==> src/rtl/bk_spi_slave.sv <==
// bk_spi_slave: Motorola SPI responder configured through the SBKP write port;
// returns a preloaded byte on MISO and reports status/received data on bk_status.
module bk_spi_slave #(
  parameter int unsigned BKP_BASE_index = 810,
  parameter int unsigned SYNC_STAGES    = 2
) (
  input  logic        clk,
  input  logic        rst_n,
  input  logic        SCK_i,
  input  logic        SS_i,
  input  logic        MOSI_i,
  output logic        MISO_o,
  output logic        MISO_oe,
  input  logic        BkpCfg_Ready_i,
  input  logic [31:0] BkpCfg_DataIndex_i,
  input  logic [31:0] BkpCfg_DataValue_i,
  output logic [31:0] bk_status
);
  localparam int unsigned DW = 32;
  localparam int unsigned BW = 8;
  localparam int unsigned CW = 3;
  localparam int unsigned MW = 3;

  typedef enum logic [1:0] {IDLE = 2'd0, LOAD = 2'd1, ACTIVE = 2'd2} state_e;

  logic [SYNC_STAGES-1:0] sck_sync_q, ss_sync_q, mosi_sync_q;
  logic                   sck_prev_q, ss_prev_q;
  logic [1:0]             rdy_sync_q;
  logic                   rdy_prev_q;

  logic [MW-1:0] bk_mode_q;
  logic          desr_q, cpol_q, cpha_q, rec_clean_q;
  logic [BW-1:0] tx_buf_q;

  state_e        state_q, state_d;
  logic [CW-1:0] bit_cnt_q, bit_cnt_d;
  logic [BW-1:0] rx_shift_q, rx_shift_d, tx_shift_q, tx_shift_d, rx_data_q, rx_data_d;
  logic          rec_vaild_q, rec_vaild_d, overrun_q, overrun_d, frame_err_q, frame_err_d;
  logic          tx_empty_q, tx_empty_d, first_q, first_d, miso_q, miso_d, oe_q, oe_d;
  logic [DW-1:0] status_q, status_d;

  logic sck_s_c, ss_s_c, mosi_s_c, lead_c, trail_c, sample_c, shift_c;
  logic ss_fall_c, wr_c, tx_wr_c, busy_c, unused_bits_c;

  assign sck_s_c   = sck_sync_q[SYNC_STAGES-1];
  assign ss_s_c    = ss_sync_q[SYNC_STAGES-1];
  assign mosi_s_c  = mosi_sync_q[SYNC_STAGES-1];
  assign lead_c    = cpol_q ? (sck_prev_q & ~sck_s_c) : (~sck_prev_q & sck_s_c);
  assign trail_c   = cpol_q ? (~sck_prev_q & sck_s_c) : (sck_prev_q & ~sck_s_c);
  assign sample_c  = cpha_q ? trail_c : lead_c;
  assign shift_c   = cpha_q ? lead_c : trail_c;
  assign ss_fall_c = ss_prev_q & ~ss_s_c;
  assign wr_c      = rdy_sync_q[1] & ~rdy_prev_q;
  assign tx_wr_c   = wr_c && (BkpCfg_DataIndex_i == DW'(BKP_BASE_index + 32'd2));
  assign busy_c    = (state_q != IDLE);
  assign unused_bits_c = ^{BkpCfg_DataValue_i[DW-1:BW], rx_shift_q[BW-1]};

  assign MISO_o    = miso_q;
  assign MISO_oe   = oe_q;
  assign bk_status = status_q;

  // Pin synchronizers and edge-detect history
  always_ff @(posedge clk or negedge rst_n) begin
    if (!rst_n) begin
      sck_sync_q  <= '0;
      ss_sync_q   <= '0;
      mosi_sync_q <= '0;
      sck_prev_q  <= 1'b0;
      ss_prev_q   <= 1'b0;
      rdy_sync_q  <= '0;
      rdy_prev_q  <= 1'b0;
    end else begin
      sck_sync_q  <= {sck_sync_q[SYNC_STAGES-2:0], SCK_i};
      ss_sync_q   <= {ss_sync_q[SYNC_STAGES-2:0], SS_i};
      mosi_sync_q <= {mosi_sync_q[SYNC_STAGES-2:0], MOSI_i};
      sck_prev_q  <= sck_s_c;
      ss_prev_q   <= ss_s_c;
      rdy_sync_q  <= {rdy_sync_q[0], BkpCfg_Ready_i};
      rdy_prev_q  <= rdy_sync_q[1];
    end
  end

  // SBKP register file; rec_clean is a self-clearing pulse
  always_ff @(posedge clk or negedge rst_n) begin
    if (!rst_n) begin
      bk_mode_q   <= '0;
      desr_q      <= 1'b0;
      cpol_q      <= 1'b0;
      cpha_q      <= 1'b0;
      tx_buf_q    <= '0;
      rec_clean_q <= 1'b0;
    end else begin
      rec_clean_q <= 1'b0;
      if (wr_c) begin
        if (BkpCfg_DataIndex_i == '0) bk_mode_q <= BkpCfg_DataValue_i[MW-1:0];
        if (BkpCfg_DataIndex_i == DW'(BKP_BASE_index)) desr_q <= BkpCfg_DataValue_i[0];
        if (BkpCfg_DataIndex_i == DW'(BKP_BASE_index + 32'd1)) begin
          cpol_q <= BkpCfg_DataValue_i[1];
          cpha_q <= BkpCfg_DataValue_i[0];
        end
        if (tx_wr_c) tx_buf_q <= BkpCfg_DataValue_i[BW-1:0];
        if (BkpCfg_DataIndex_i == DW'(BKP_BASE_index + 32'd3)) rec_clean_q <= BkpCfg_DataValue_i[0];
      end
    end
  end

  always_ff @(posedge clk or negedge rst_n) begin
    if (!rst_n) begin
      state_q     <= IDLE;
      bit_cnt_q   <= '0;
      rx_shift_q  <= '0;
      tx_shift_q  <= '0;
      rx_data_q   <= '0;
      rec_vaild_q <= 1'b0;
      overrun_q   <= 1'b0;
      frame_err_q <= 1'b0;
      tx_empty_q  <= 1'b0;
      first_q     <= 1'b0;
      miso_q      <= 1'b1;
      oe_q        <= 1'b0;
      status_q    <= '0;
    end else begin
      state_q     <= state_d;
      bit_cnt_q   <= bit_cnt_d;
      rx_shift_q  <= rx_shift_d;
      tx_shift_q  <= tx_shift_d;
      rx_data_q   <= rx_data_d;
      rec_vaild_q <= rec_vaild_d;
      overrun_q   <= overrun_d;
      frame_err_q <= frame_err_d;
      tx_empty_q  <= tx_empty_d;
      first_q     <= first_d;
      miso_q      <= miso_d;
      oe_q        <= oe_d;
      status_q    <= status_d;
    end
  end

  always_comb begin
    state_d     = state_q;
    bit_cnt_d   = bit_cnt_q;
    rx_shift_d  = rx_shift_q;
    tx_shift_d  = tx_shift_q;
    rx_data_d   = rx_data_q;
    rec_vaild_d = rec_vaild_q;
    overrun_d   = overrun_q;
    frame_err_d = frame_err_q;
    tx_empty_d  = tx_empty_q;
    first_d     = first_q;
    miso_d      = miso_q;
    if (rec_clean_q) begin
      rec_vaild_d = 1'b0;
      overrun_d   = 1'b0;
      frame_err_d = 1'b0;
    end
    if (!desr_q) begin
      state_d = IDLE;
    end else begin
      unique case (state_q)
        IDLE: if (ss_fall_c) state_d = LOAD;
        LOAD: begin
          state_d    = ACTIVE;
          tx_shift_d = tx_buf_q;
          tx_empty_d = 1'b1;
          bit_cnt_d  = '0;
          first_d    = 1'b1;
          miso_d     = tx_buf_q[BW-1];
        end
        ACTIVE: begin
          if (ss_s_c) begin
            state_d = IDLE;
            if (bit_cnt_q != '0) frame_err_d = 1'b1;
          end else if (sample_c) begin
            rx_shift_d = {rx_shift_q[BW-2:0], mosi_s_c};
            bit_cnt_d  = bit_cnt_q + 3'd1;
            first_d    = 1'b0;
            if (bit_cnt_q == 3'd7) begin
              rx_data_d   = rx_shift_d;
              rec_vaild_d = 1'b1;
              if (rec_vaild_q && !rec_clean_q) overrun_d = 1'b1;
            end
          end else if (shift_c) begin
            // First shift edge of a CPHA=1 frame re-presents the bit driven in LOAD
            if (bit_cnt_q == '0 && first_q) begin
              miso_d = tx_shift_q[BW-1];
            end else if (bit_cnt_q == '0) begin
              tx_shift_d = tx_buf_q;
              tx_empty_d = 1'b1;
              miso_d     = tx_buf_q[BW-1];
            end else begin
              tx_shift_d = {tx_shift_q[BW-2:0], 1'b0};
              miso_d     = tx_shift_q[BW-2];
            end
          end
        end
        default: state_d = IDLE;
      endcase
    end
    if (tx_wr_c) tx_empty_d = 1'b0;
    oe_d = desr_q && (state_d != IDLE);
  end

  always_comb begin
    status_d = status_q;
    case (bk_mode_q)
      3'd0:    status_d = {27'd0, frame_err_q, overrun_q, tx_empty_q, rec_vaild_q, busy_c};
      3'd1:    status_d = {24'd0, rx_data_q};
      3'd2:    status_d = '0;
      default: status_d = status_q;
    endcase
  end
endmodule

==> config.mk <==
export PLATFORM = ihp-sg13g2
export DESIGN_NAME = bk_spi_slave
export DESIGN_NICKNAME = d
export VERILOG_FILES = /design/src/rtl/bk_spi_slave.sv
export SDC_FILE = /design/constraint.sdc
export NUM_CORES = 1
export LEC_CHECK = 0
export BUFFER_PORTS_ARGS = -buffer_cell sg13g2_buf_2
export CAP_MARGIN = 15
export CORE_MARGIN = 20
export CORE_UTILIZATION = 30
export CTS_CLUSTER_DIAMETER = 50
export CTS_CLUSTER_SIZE = 7
export DETAILED_ROUTE_END_ITERATION = 6
export PLACE_DENSITY = 0.61
export RECOVER_POWER = 25
export REMOVE_ABC_BUFFERS = 1
export SETUP_SLACK_MARGIN = 0.3
export SYNTH_ARGS = -nofsm -noshare
export SYNTH_HDL_FRONTEND = slang
export SYNTH_SLANG_ARGS = --single-unit
export TNS_END_PERCENT = 10
==> constraint.sdc <==
create_clock -name clk -period 1.59 [get_ports clk]
set_input_delay 0.477 -clock clk [delete_from_list [all_inputs] [get_ports clk]]
set_output_delay 0.477 -clock clk [all_outputs]
set_load 0.03 [all_outputs]
Yosys cells after proc, flatten, opt, wreduce, memory -nomap -nowiden --
Index checks and enable logic that the tools add are counted.
Storage, ports and cells: register bits after elaboration 93, bits in latches 0, memory bits (writable) 0, ROM bits 0, input bits 70, output and inout bits 34, logic and storage cells 135, memories 0
Cells by class: add/subtract/negate cells 1, multipliers 0, div/mod/pow operators 0, magnitude comparators 0, eq/ne operators 19, shift operators 0, muxes and demuxes 55, bitwise operators 8, reductions and logical operators 26
Operators with widths (number):
- == test 32 x 10 -> 1 bit (second input constant) | 4
- one-hot mux 32 bit (3 select lines) | 1
- 2-to-1 mux 8 bit | 5
- 2-to-1 mux 1 bit | 38
- logical NOT 32 bit | 1
- one-hot mux 8 bit (2 select lines) | 1
- != test 3 bit (second input constant) | 5
- != test 2 bit (second input constant) | 5
- AND reduction 5 bit | 2
- nonzero test 3 bit | 3
- AND reduction 2 bit | 4
- AND reduction 4 bit | 2
- nonzero test 2 bit | 4
- AND reduction 7 bit | 1
- logical NOT 3 bit | 2
- 2-to-1 mux 2 bit | 3
- 2-to-1 mux 3 bit | 2
- one-hot mux 1 bit (2 select lines) | 3
- one-hot mux 2 bit (3 select lines) | 1
- one-hot mux 3 bit (2 select lines) | 1
- AND reduction 6 bit | 1
- AND 1 bit | 4
- logical AND 1 bit | 4
- NOT 1 bit | 4
- 8 further kinds | 8

Logic depth before layout (Yosys ltp) --
Gate-level depths: netlist of run 1.
depth in word-level cells 10, mapped depth 6, depth with buffers taken out 5

Worst setup path after synthesis of run 1 --
OpenSTA, ideal clock, no wires.
path kind in2reg, start input BkpCfg_DataIndex_i[21], end register bk_mode_q[0], setup time 0.120 ns, arrival 1.410 ns, data required time 1.470 ns, slack 0.060 ns, cell stages on the path 5, path buffers 0, cells stage by stage nor4_2 nand4_1 nor4_2 nand4_1 mux2_1
Between the ends: cells in the longest elaborated chain, start to end 2
Ends and longest elaborated chain:
- start, declared | RTL line 15 | input logic [31:0] BkpCfg_DataIndex_i,
- logical NOT 32 bit | RTL line 95 | if (BkpCfg_DataIndex_i == '0) bk_mode_q <= BkpCfg_DataValue_i[MW-1:0];
- AND reduction 2 bit (no line)
- end signal, assigned | RTL line 95
- end, declared | RTL line 31 | logic [MW-1:0] bk_mode_q;
No other way between the ends. A chain may end at the register's enable or synchronous reset.

Worst setup path in the final report of run 1 --
start input BkpCfg_DataIndex_i[21], end register tx_buf_q[5]
Between the ends: cells in the longest elaborated chain, start to end 3
Ends and longest elaborated chain:
- == test 32 x 10 -> 1 bit | RTL line 54 | assign tx_wr_c = wr_c && (BkpCfg_DataIndex_i == DW'(BKP_BASE_index + 32'd2));
- logical AND 1 bit | RTL line 54
- AND reduction 2 bit (no line)
- end signal, assigned | RTL line 101 | if (tx_wr_c) tx_buf_q <= BkpCfg_DataValue_i[BW-1:0];
- end, declared | RTL line 33 | logic [BW-1:0] tx_buf_q;
No other way between the ends.

==> results of run 1 <==
## placed cells by master, fill, tap and decap left out
cell type,count
or4_1,1
o21ai_1,6
and3_1,1
nor2b_1,3
buf_4,4
nor3_1,4
buf_2,58
a22oi_1,12
tielo,24
a21o_1,2
mux2_2,1
nand2_2,1
and2_1,4
nand2b_1,9
nor4_1,5
inv_1,34
a21oi_1,8
buf_8,17
nand3_1,4
or2_1,2
xnor2_1,1
nor2_1,6
dfrbpq_1,69
nand2_1,10
a221oi_1,3
buf_1,20
nand4_1,2
mux2_1,49
and4_1,3
nor4_2,4
## sequential cells by signal, summed over array words and instances (netlist names), 2 cells and up
| name | count |
|---|---|
| mosi_sync_q | 2 |
| rx_data_q | 8 |
| sck_sync_q | 2 |
| bk_status | 8 |
| tx_buf_q | 8 |
| bk_mode_q | 3 |
| state_q | 2 |
| bit_cnt_q | 3 |
| rx_shift_q | 7 |
| ss_sync_q | 2 |
| tx_shift_q | 8 |
| rdy_sync_q | 2 |
## how the worst min path moves through the flow
stage / start / endpoint / cells past startpoint / slack [ps]
after floorplan: mosi_sync_q[0] / mosi_sync_q[1] / 0 / 180
after global placement: sck_sync_q[0] / sck_sync_q[1] / 0 / 180
after detailed placement: ss_sync_q[0] / ss_sync_q[1] / 0 / 190
after CTS: ss_sync_q[0] / ss_sync_q[1] / 0 / 190
after global routing: BkpCfg_Ready_i / rdy_sync_q[0] / 1 / 190
final: sck_sync_q[0] / sck_sync_q[1] / 0 / 190
## critical path, cell delays in order
cell	delay [ps]
buf_2	60
nor4_2	130
nand4_1	160
nor4_2	190
buf_2	130
nand2_2	60
buf_8	100
mux2_1	130
## power breakdown
group          switching [uW]  internal (uW)
clock                     471            778
sequential               3.88           2340
combinational            78.7           37.3
## kinds of logic (layout without fill, tap and decap cells)
logic type,after synthesis,count (layout),share of synthesized area
AOI/OAI and AO/OA,31,31,0.0588
xor gates and xnor gates,1,1,0.00262
buffers and inverters,51,133,0.0592
DFF,69,69,0.609
muxes,50,50,0.163
other,1,24,0.00131
and+or+nand+nor,59,59,0.106
## what timing repair did
action | in CTS | in global routing
pin swaps | 0 | 4
setup buffers | 2 | 1
cloned | 0 | 0
endpoints found under the setup margin | 3 | 29
resized for setup | 2 | 4
## routing by layer
| layer | part of all wire | wire [um] | track usage | vias up |
|---|---|---|---|---|
| Metal5 | 0 | 0 | 0 | - |
| Metal4 | 0.010 | 103 | 0 | 0 |
| Metal3 | 0.50 | 5000 | 0.0843 | 27 |
| Metal2 | 0.49 | 4810 | 0.0993 | 906 |
| Metal1 | - | - | - | 1132 |
## cell type report
type | count | area [um2]
multi-input cells | 141 | 1850
clock buffers | 17 | 392
fillers | 1120 | 11300
repair buffers | 82 | 738
clock inverters | 11 | 59.9
tie cells | 24 | 174
inverters | 23 | 125
flip-flops and latches | 69 | 3380
## through the flow
step	hold WS [ps]	instances
after floorplan	184	257
after global placement	185	336
after detailed placement	185	336
after CTS	195	366
after global routing	190	367
final	194	367
==> flow_summary.yaml, run 1 <==
sta:
  fmax_mhz: 807
  finClkSkew_ps: 5.79
  fin_crit_sh: 0.780
  finalCriticalPeriod_ps: 1240
  fin_tns_setup_ps: 0
  drv_slew: 0
  relSlewSlack: 0.863
  timing.final.setup_violations: 0
  tightest_slew_ps: 343
  drv_fanout: 1
  rsz0062_at_grt: "yes"
  hold_violations: 0
  fin_ws_ps: 350
detailed_routing:
  num_vias: 2065
  drt_iter0_markers: 64
  antenna_left: 0
  wire_per_inst_um: 27.0
  wl_um: 9910
  first_pass_iters: 4
  drcViolationCount: 0
  viasPerCell: 5.63
logic_synthesis:
  yosysTopAreaCell: "dfrbpq_1"
  synth_area_um2: 5550
  synthDistinctLibCells: 26
  yosysMostFrequentCell: "dfrbpq_1"
  ys_seq_area_frac: 0.609
  synth_area_leaders: "dfrbpq_1 61%, mux2_1 16%, buf_1 3.7%"
  netlist.area_leader.share: 0.609
  synth_commonest_cells: "69 x dfrbpq_1, 50 x mux2_1, 28 x buf_1"
  ys_warn_count: 1
  synthCells: 262
  syn_avg_cell_area_um2: 21.2
  ys_ff_latch: 69
  yosys_most_used_dff: "dfrbpq_1"
floorplan:
  die_x_um: 176
  die_h_um: 176
  initial_utilization: 0.309
  die_area_um2: 31000
  num_rows: 35
  nWellTaps: 0
  core_um2: 18000
  io_pins: 104
placement:
  routabilityCongestion: 0.604
  place_ws_ps: -25.3
  dpl_cell_area_um2: 6220
  numPortBuffers: 55
  detailed_place_hpwl_um: 7760
power:
  p_total_uw: 3710
  powerDensity_nw_per_um2: 553
  leakage_uw: 0.739
  ir_drop_v: 0.00475
setup_path:
  endpoint: "tx_buf_q[5]"
  end_kind: "register"
  crit_start: "BkpCfg_DataIndex_i[21]"
  cp-start-kind: "input pin"
  reg2reg_depth: 6
  cp_max_fo: 8
  worstSetupPathType: "in -> reg"
  r2r-start: "cpha_q"
  critPathRequiredTime_ps: 1800
  arrival_ps: 1450
  r2r-end: "tx_shift_q[6]"
  r2r_slack_ps: 380
clocking:
  cts_tree: "built"
  numCtsBuffers: 17
  clk_pin_slew_ps: 30
  clock_latency_ps: 330
  cts-hold-fix-buffers: 0
  cts.sinks: 69
  root_buffer: "buf_4"
  cts_max_level: 4
  clockBufferDepth: 2
layout:
  nets: 428
  diodes: 0
  post-route-util: 0.374
  drive_gt1_frac: 0.232
  area_growth_pct: 21.0
  final_cell_area_um2: 6720
global_route:
  grt_start_max_net_pins: 17
  grt_pass1_wl_um: 15400
  antenna_found_initial: 0
  track_usage: 0.0456
  grt_pass1_vias: 2292
  grt_overflow: 0
outcome:
  violations: "max-fanout violations"
  status: "finished, violations left"
job:
  drv_cap: 0
min_path:
  hp-class: "reg -> reg"
(Power assumes the default switching activity.)
==> run 2, diff against run 1 <==
==> constraint.sdc (replaced) <==
create_clock -name clk -period 1.1 [get_ports clk]
set_input_delay 0.33 -clock clk [delete_from_list [all_inputs] [get_ports clk]]
set_output_delay 0.33 -clock clk [all_outputs]
set_load 0.03 [all_outputs]
==> run 2 against run 1 <==
  * The flow finishes with violations (max-fanout violations, negative setup slack)
  * Clock power grew 45%
  * Flip-flop and latch count unchanged
  * Combinational power is 55% higher
  * Non-clock buffer count up 20
  * Global-route usage up 0.093 points
  * Total power grew 45%
  * Count of clock-buffer cells in the layout did not move
  * Critical path depth down 1
  * Largest cell class unchanged
  * Largest power group unchanged
==> flow_summary.yaml, run 2 (same netlist as run 1, synthesis figures left out) <==
setup_path:
  arrival_ps: 1370
  critPathSlowestCell: "nand4_1"
  cp-start-kind: "register"
  cp_num_buf_inv: 2
  cp_max_fo: 8
  critPathRequiredTime_ps: 1310
  worstSetupPathType: "reg -> reg"
  cp_top_family: "simple AND/OR/NAND/NOR gates"
  worstPathCellList: "nor4_2, nand4_1, nor4_2, buf_2, nand2_2, buf_8, mux2_1"
  end_kind: "register"
  max_stage_delay_ps: 190
  path_common_cell: "nor4_2"
global_route:
  grt_pass1_vias: 2371
  grt_pass1_wl_um: 15800
  antenna_found_initial: 0
  grt_start_max_net_pins: 17
  grt_overflow: 0
  track_usage: 0.0465
placement:
  routabilityCongestion: 0.605
  detailed_place_hpwl_um: 7930
  numPortBuffers: 55
  dpl_cell_area_um2: 6450
sta:
  hold_violations: 0
  relSlewSlack: 0.868
  rsz0062_at_grt: "yes"
  drv_fanout: 1
  drv_slew: 0
  fin_crit_sh: 1.05
  timing.final.setup_violations: 28
  fin_ws_ps: -51.3
  fmax_mhz: 869
  tightest_slew_ps: 330
  finClkSkew_ps: 4.66
  finalCriticalPeriod_ps: 1150
floorplan:
  io_pins: 104
  die_h_um: 176
  nWellTaps: 0
  initial_utilization: 0.309
  die_x_um: 176
  die_area_um2: 31000
  num_rows: 35
  core_um2: 18000
clocking:
  clockBufferDepth: 2
  cts.sinks: 69
  cts_max_level: 4
  numCtsBuffers: 17
  clk_pin_slew_ps: 30
  root_buffer: "buf_4"
  cts-hold-fix-buffers: 0
  cts_tree: "built"
  clock_latency_ps: 330
detailed_routing:
  drcViolationCount: 0
  first_pass_iters: 6
  wl_um: 10200
  num_vias: 2104
  viasPerCell: 5.44
  drt_iter0_markers: 52
  wire_per_inst_um: 26.3
  antenna_left: 0
layout:
  post-route-util: 0.397
  nets: 448
  final_cell_area_um2: 7130
  area_growth_pct: 28.4
  drive_gt1_frac: 0.289
  diodes: 0
  final_cell_mix: "57 x dfrbpq_1, 50 x buf_2, 49 x mux2_1"
  final_common_cell: "dfrbpq_1"
outcome:
  violations: "max-fanout violations, negative setup slack"
  status: "finished, violations left"
min_path:
  hp-class: "in -> reg"
job:
  drv_cap: 0
power:
  powerDensity_nw_per_um2: 755
  leakage_uw: 0.724
  ir_drop_v: 0.0129
  p_total_uw: 5380
## run 2: cell type report
class / instances / area, um2
fill: 1084 / 10800
clock inverter: 11 / 59.9
clock buffer: 17 / 392
sequential: 69 / 3400
timing repair buffer: 102 / 1080
inverter: 23 / 127
multi-input combinational: 141 / 1890
tie: 24 / 174
## run 2: worst paths after layout
check	start	end	slack, ps	cells after the start
min in group asynchronous	rst_n	tx_shift_q[0]	270	1
hold / removal	SCK_i	sck_sync_q[0]	90	1
hold reg to reg	sck_sync_q[0]	sck_sync_q[1]	190	0
max in group asynchronous	rst_n	bk_status[3]	300	3
setup reg to reg	rdy_prev_q	tx_buf_q[7]	-50	7
setup / recovery	rdy_prev_q	tx_buf_q[7]	-50	7
## run 2: per-stage QoR
| stage | cells | setup WS [ps] | setup TNS [ps] | hold WS, ps |
|---|---|---|---|---|
| after global placement | 357 | -331 | -5950 | 184 |
| after global routing | 387 | -142 | -3290 | 54.4 |
| after detailed placement | 357 | -343 | -6010 | 184 |
| final | 387 | -51.3 | -885 | 86.7 |
| after CTS | 386 | -53.6 | -880 | 75.4 |
| after floorplan | 257 | -448 | -10030 | 184 |
## run 2: what timing repair did
action | 4_1_cts | 5_1_grt
gates resized for setup | 44 | 6
endpoints found under the setup margin | 65 | 66
setup buffers | 1 | 1
pin swaps | 12 | 8
## run 2: worst register-to-register path, stage delays in order (launching register included)
cell and delay, ps:
dfrbpq_1 180, nor4_2 80, nand4_1 190, nor4_2 190, buf_2 120, nand2_2 60
buf_8 100, mux2_1 130
## run 2: layer usage
metal | track usage | vias to the layer above | wire [um]
Metal1 | - | 1169 | -
Metal2 | 0.104 | 927 | 5130
Metal3 | 0.0836 | 8 | 5000
Metal4 | 0 | 0 | 29
Metal5 | 0 | - | 0
## run 2: power by group
group | switching, uW | internal [uW]
Clock | 687 | 1120
Combinational | 117 | 62.7
Sequential | 4.74 | 3390
Total | 809 | 4570
==> run 3, diff against run 2 <==
--- a/config.mk
+++ b/config.mk
@@ -12,7 +12,6 @@
 export CTS_CLUSTER_DIAMETER = 50
 export CTS_CLUSTER_SIZE = 7
 export DETAILED_ROUTE_END_ITERATION = 6
-export PLACE_DENSITY = 0.61
 export RECOVER_POWER = 25
 export REMOVE_ABC_BUFFERS = 1
 export SETUP_SLACK_MARGIN = 0.3
==> run 3 against run 2 <==
  * The flow still finishes with violations (max-fanout violations, negative setup slack)
  * Worst setup slack lost 6.4 ps
  * Utilization grew 0.20 points
  * Clock power is essentially flat
  * Cell count did not move
  * Largest cell class unchanged
==> flow_summary.yaml, run 3 (same netlist as run 1, synthesis figures left out) <==
detailed_routing:
  metal3WireLength_um: 4930
  antenna_left: 0
  first_pass_iters: 4
  wl_um: 9990
  viasPerCell: 5.53
  num_vias: 2141
  drt_iter0_markers: 77
  wire_per_inst_um: 25.8
  drcViolationCount: 0
  dr_wl_metal4_um: 126
  wl_metal2_um: 4940
sta:
  drv_fanout: 1
  relSlewSlack: 0.882
  rsz0062_at_grt: "yes"
  drv_slew: 0
  timing.final.setup_violations: 28
  tightest_slew_ps: 296
  fmax_mhz: 864
  finalCriticalPeriod_ps: 1160
  hold_violations: 0
  fin_ws_ps: -57.7
  fin_crit_sh: 1.05
  finClkSkew_ps: 2.45
power:
  switching_share: 0.149
  ir_drop_v: 0.00626
  p_total_uw: 5380
  internal_power_uw: 4580
  leakage_uw: 0.724
  p_sw_uw: 801
  pwr-share-seq: 0.631
  p_comb_frac: 0.034
  powerDensity_nw_per_um2: 751
  clkPwrFrac: 0.335
layout:
  post-route-util: 0.399
  area_growth_pct: 29.1
  diodes: 0
  drive_gt1_frac: 0.292
  final_common_cell: "dfrbpq_1"
  final_cell_mix: "57 x dfrbpq_1, 49 x mux2_1, 49 x buf_2"
  fill_cells: 1089
  stdcell_count: 387
  nets: 448
setup_path:
  critPathSlowestCell: "mux2_2"
  cp_max_fo: 3
  r2r-end: "bit_cnt_q[0]"
  cp_top_family: "compound AO/OA/AOI/OAI gates"
  r2r_slack_ps: -60
  max_stage_delay_ps: 230
  end_kind: "register"
  worstSetupPathType: "reg -> reg"
  cp-start-kind: "register"
  arrival_ps: 1370
  critPathRequiredTime_ps: 1310
  cp_num_buf_inv: 1
  r2r-start: "cpol_q"
  reg2reg_depth: 6
  worstPathCellList: "xnor2_1, mux2_2, buf_1, or4_1, a221oi_1, o21ai_1"
global_route:
  grt_start_max_net_pins: 17
  antenna_found_initial: 0
  grt_overflow: 0
  grt_pass1_wl_um: 15400
  grt_pass1_vias: 2371
  track_usage: 0.0456
min_path:
  holdPathEnd: "sck_sync_q[0]"
  hp-start: "SCK_i"
  whs_path_depth: 1
  hp-class: "in -> reg"
placement:
  detailed_place_hpwl_um: 8040
  numPortBuffers: 55
  place_inst: 357
  routabilityCongestion: 0.609
floorplan:
  core_um2: 18000
  nWellTaps: 0
  die_area_um2: 31000
  die_x_um: 176
  num_rows: 35
  io_pins: 104
  die_h_um: 176
  initial_utilization: 0.309
clocking:
  cts_max_level: 4
  clockBufferDepth: 2
  cts_tree: "built"
  numCtsBuffers: 17
  clk_pin_slew_ps: 30
  cts.sinks: 69
  clock_latency_ps: 330
  cts-hold-fix-buffers: 0
  root_buffer: "buf_4"
outcome:
  status: "finished, violations left"
  violations: "max-fanout violations, negative setup slack"
job:
  drv_cap: 0
[run 3: cell count changes in the layout (fill, tap and decap cells not counted)]
cell and delta:
buf_1 -2, buf_8 +2, inv_1 +1, inv_2 -1
buf_2 -1, buf_4 +1
[run 3: stage by stage]
step | hold slack, ps | TNS, ps | setup WS, ps | instance area, um2
4_1_cts | 68.3 | -941 | -65.5 | 7130
3_3_place_gp | 185 | -5900 | -336 | 6450
3_5_place_dp | 184 | -6330 | -360 | 6460
2_1_floorplan | 184 | -10030 | -448 | 5510
5_1_grt | 48.9 | -3160 | -129 | 7160
6_report | 85.5 | -350 | -57.7 | 7160
[run 3: layer usage]
metal,global-route usage,share of wire,vias up
Metal5,0,0,-
Metal4,0,0.013,0
Metal3,0.0827,0.49,23
Metal2,0.102,0.49,951
Metal1,-,-,1167
[run 3: worst max-delay path by stage]
| stage | from | endpoint | slack, ps | cells after the start |
|---|---|---|---|---|
| finish | cpol_q | bit_cnt_q[0] | -60 | 6 |
| global route | rdy_prev_q | tx_buf_q[1] | -130 | 7 |
| CTS | cpol_q | bit_cnt_q[0] | -70 | 6 |
| detailed placement | BkpCfg_DataIndex_i[21] | tx_buf_q[5] | -360 | 8 |
| global placement | BkpCfg_DataIndex_i[21] | tx_buf_q[4] | -340 | 8 |
| floorplan | cpol_q | rx_shift_q[0] | -450 | 4 |
[run 3: power groups by stage]
| stage | logic (uW) | registers [uW] | clock network (uW) |
|---|---|---|---|
| floorplan | 59.4 | 3420 | 0 |
| global placement | 178 | 3420 | 0 |
| detailed placement | 183 | 3420 | 0 |
| CTS | 184 | 3390 | 1840 |
| global route | 202 | 3390 | 1940 |
| finish | 184 | 3390 | 1800 |
[run 3: repair_timing]
action                                 4_1_cts  5_1_grt
endpoints found under the hold margin        0        0
setup endpoints to repair                   66       67
resized for setup                           39       11
pin swaps                                   12        7
setup buffers                                2        0
[run 3: layout make-up]
class,count,area (um2),share of cell area
Timing Repair Buffer,102,1120,0.156
Clock inverter,11,59.9,0.00836
Inverter,23,125,0.0175
Sequential cell,69,3400,0.475
Tie cell,24,174,0.0243
Clock buffer,17,392,0.0547
Multi-Input combinational cell,141,1890,0.264
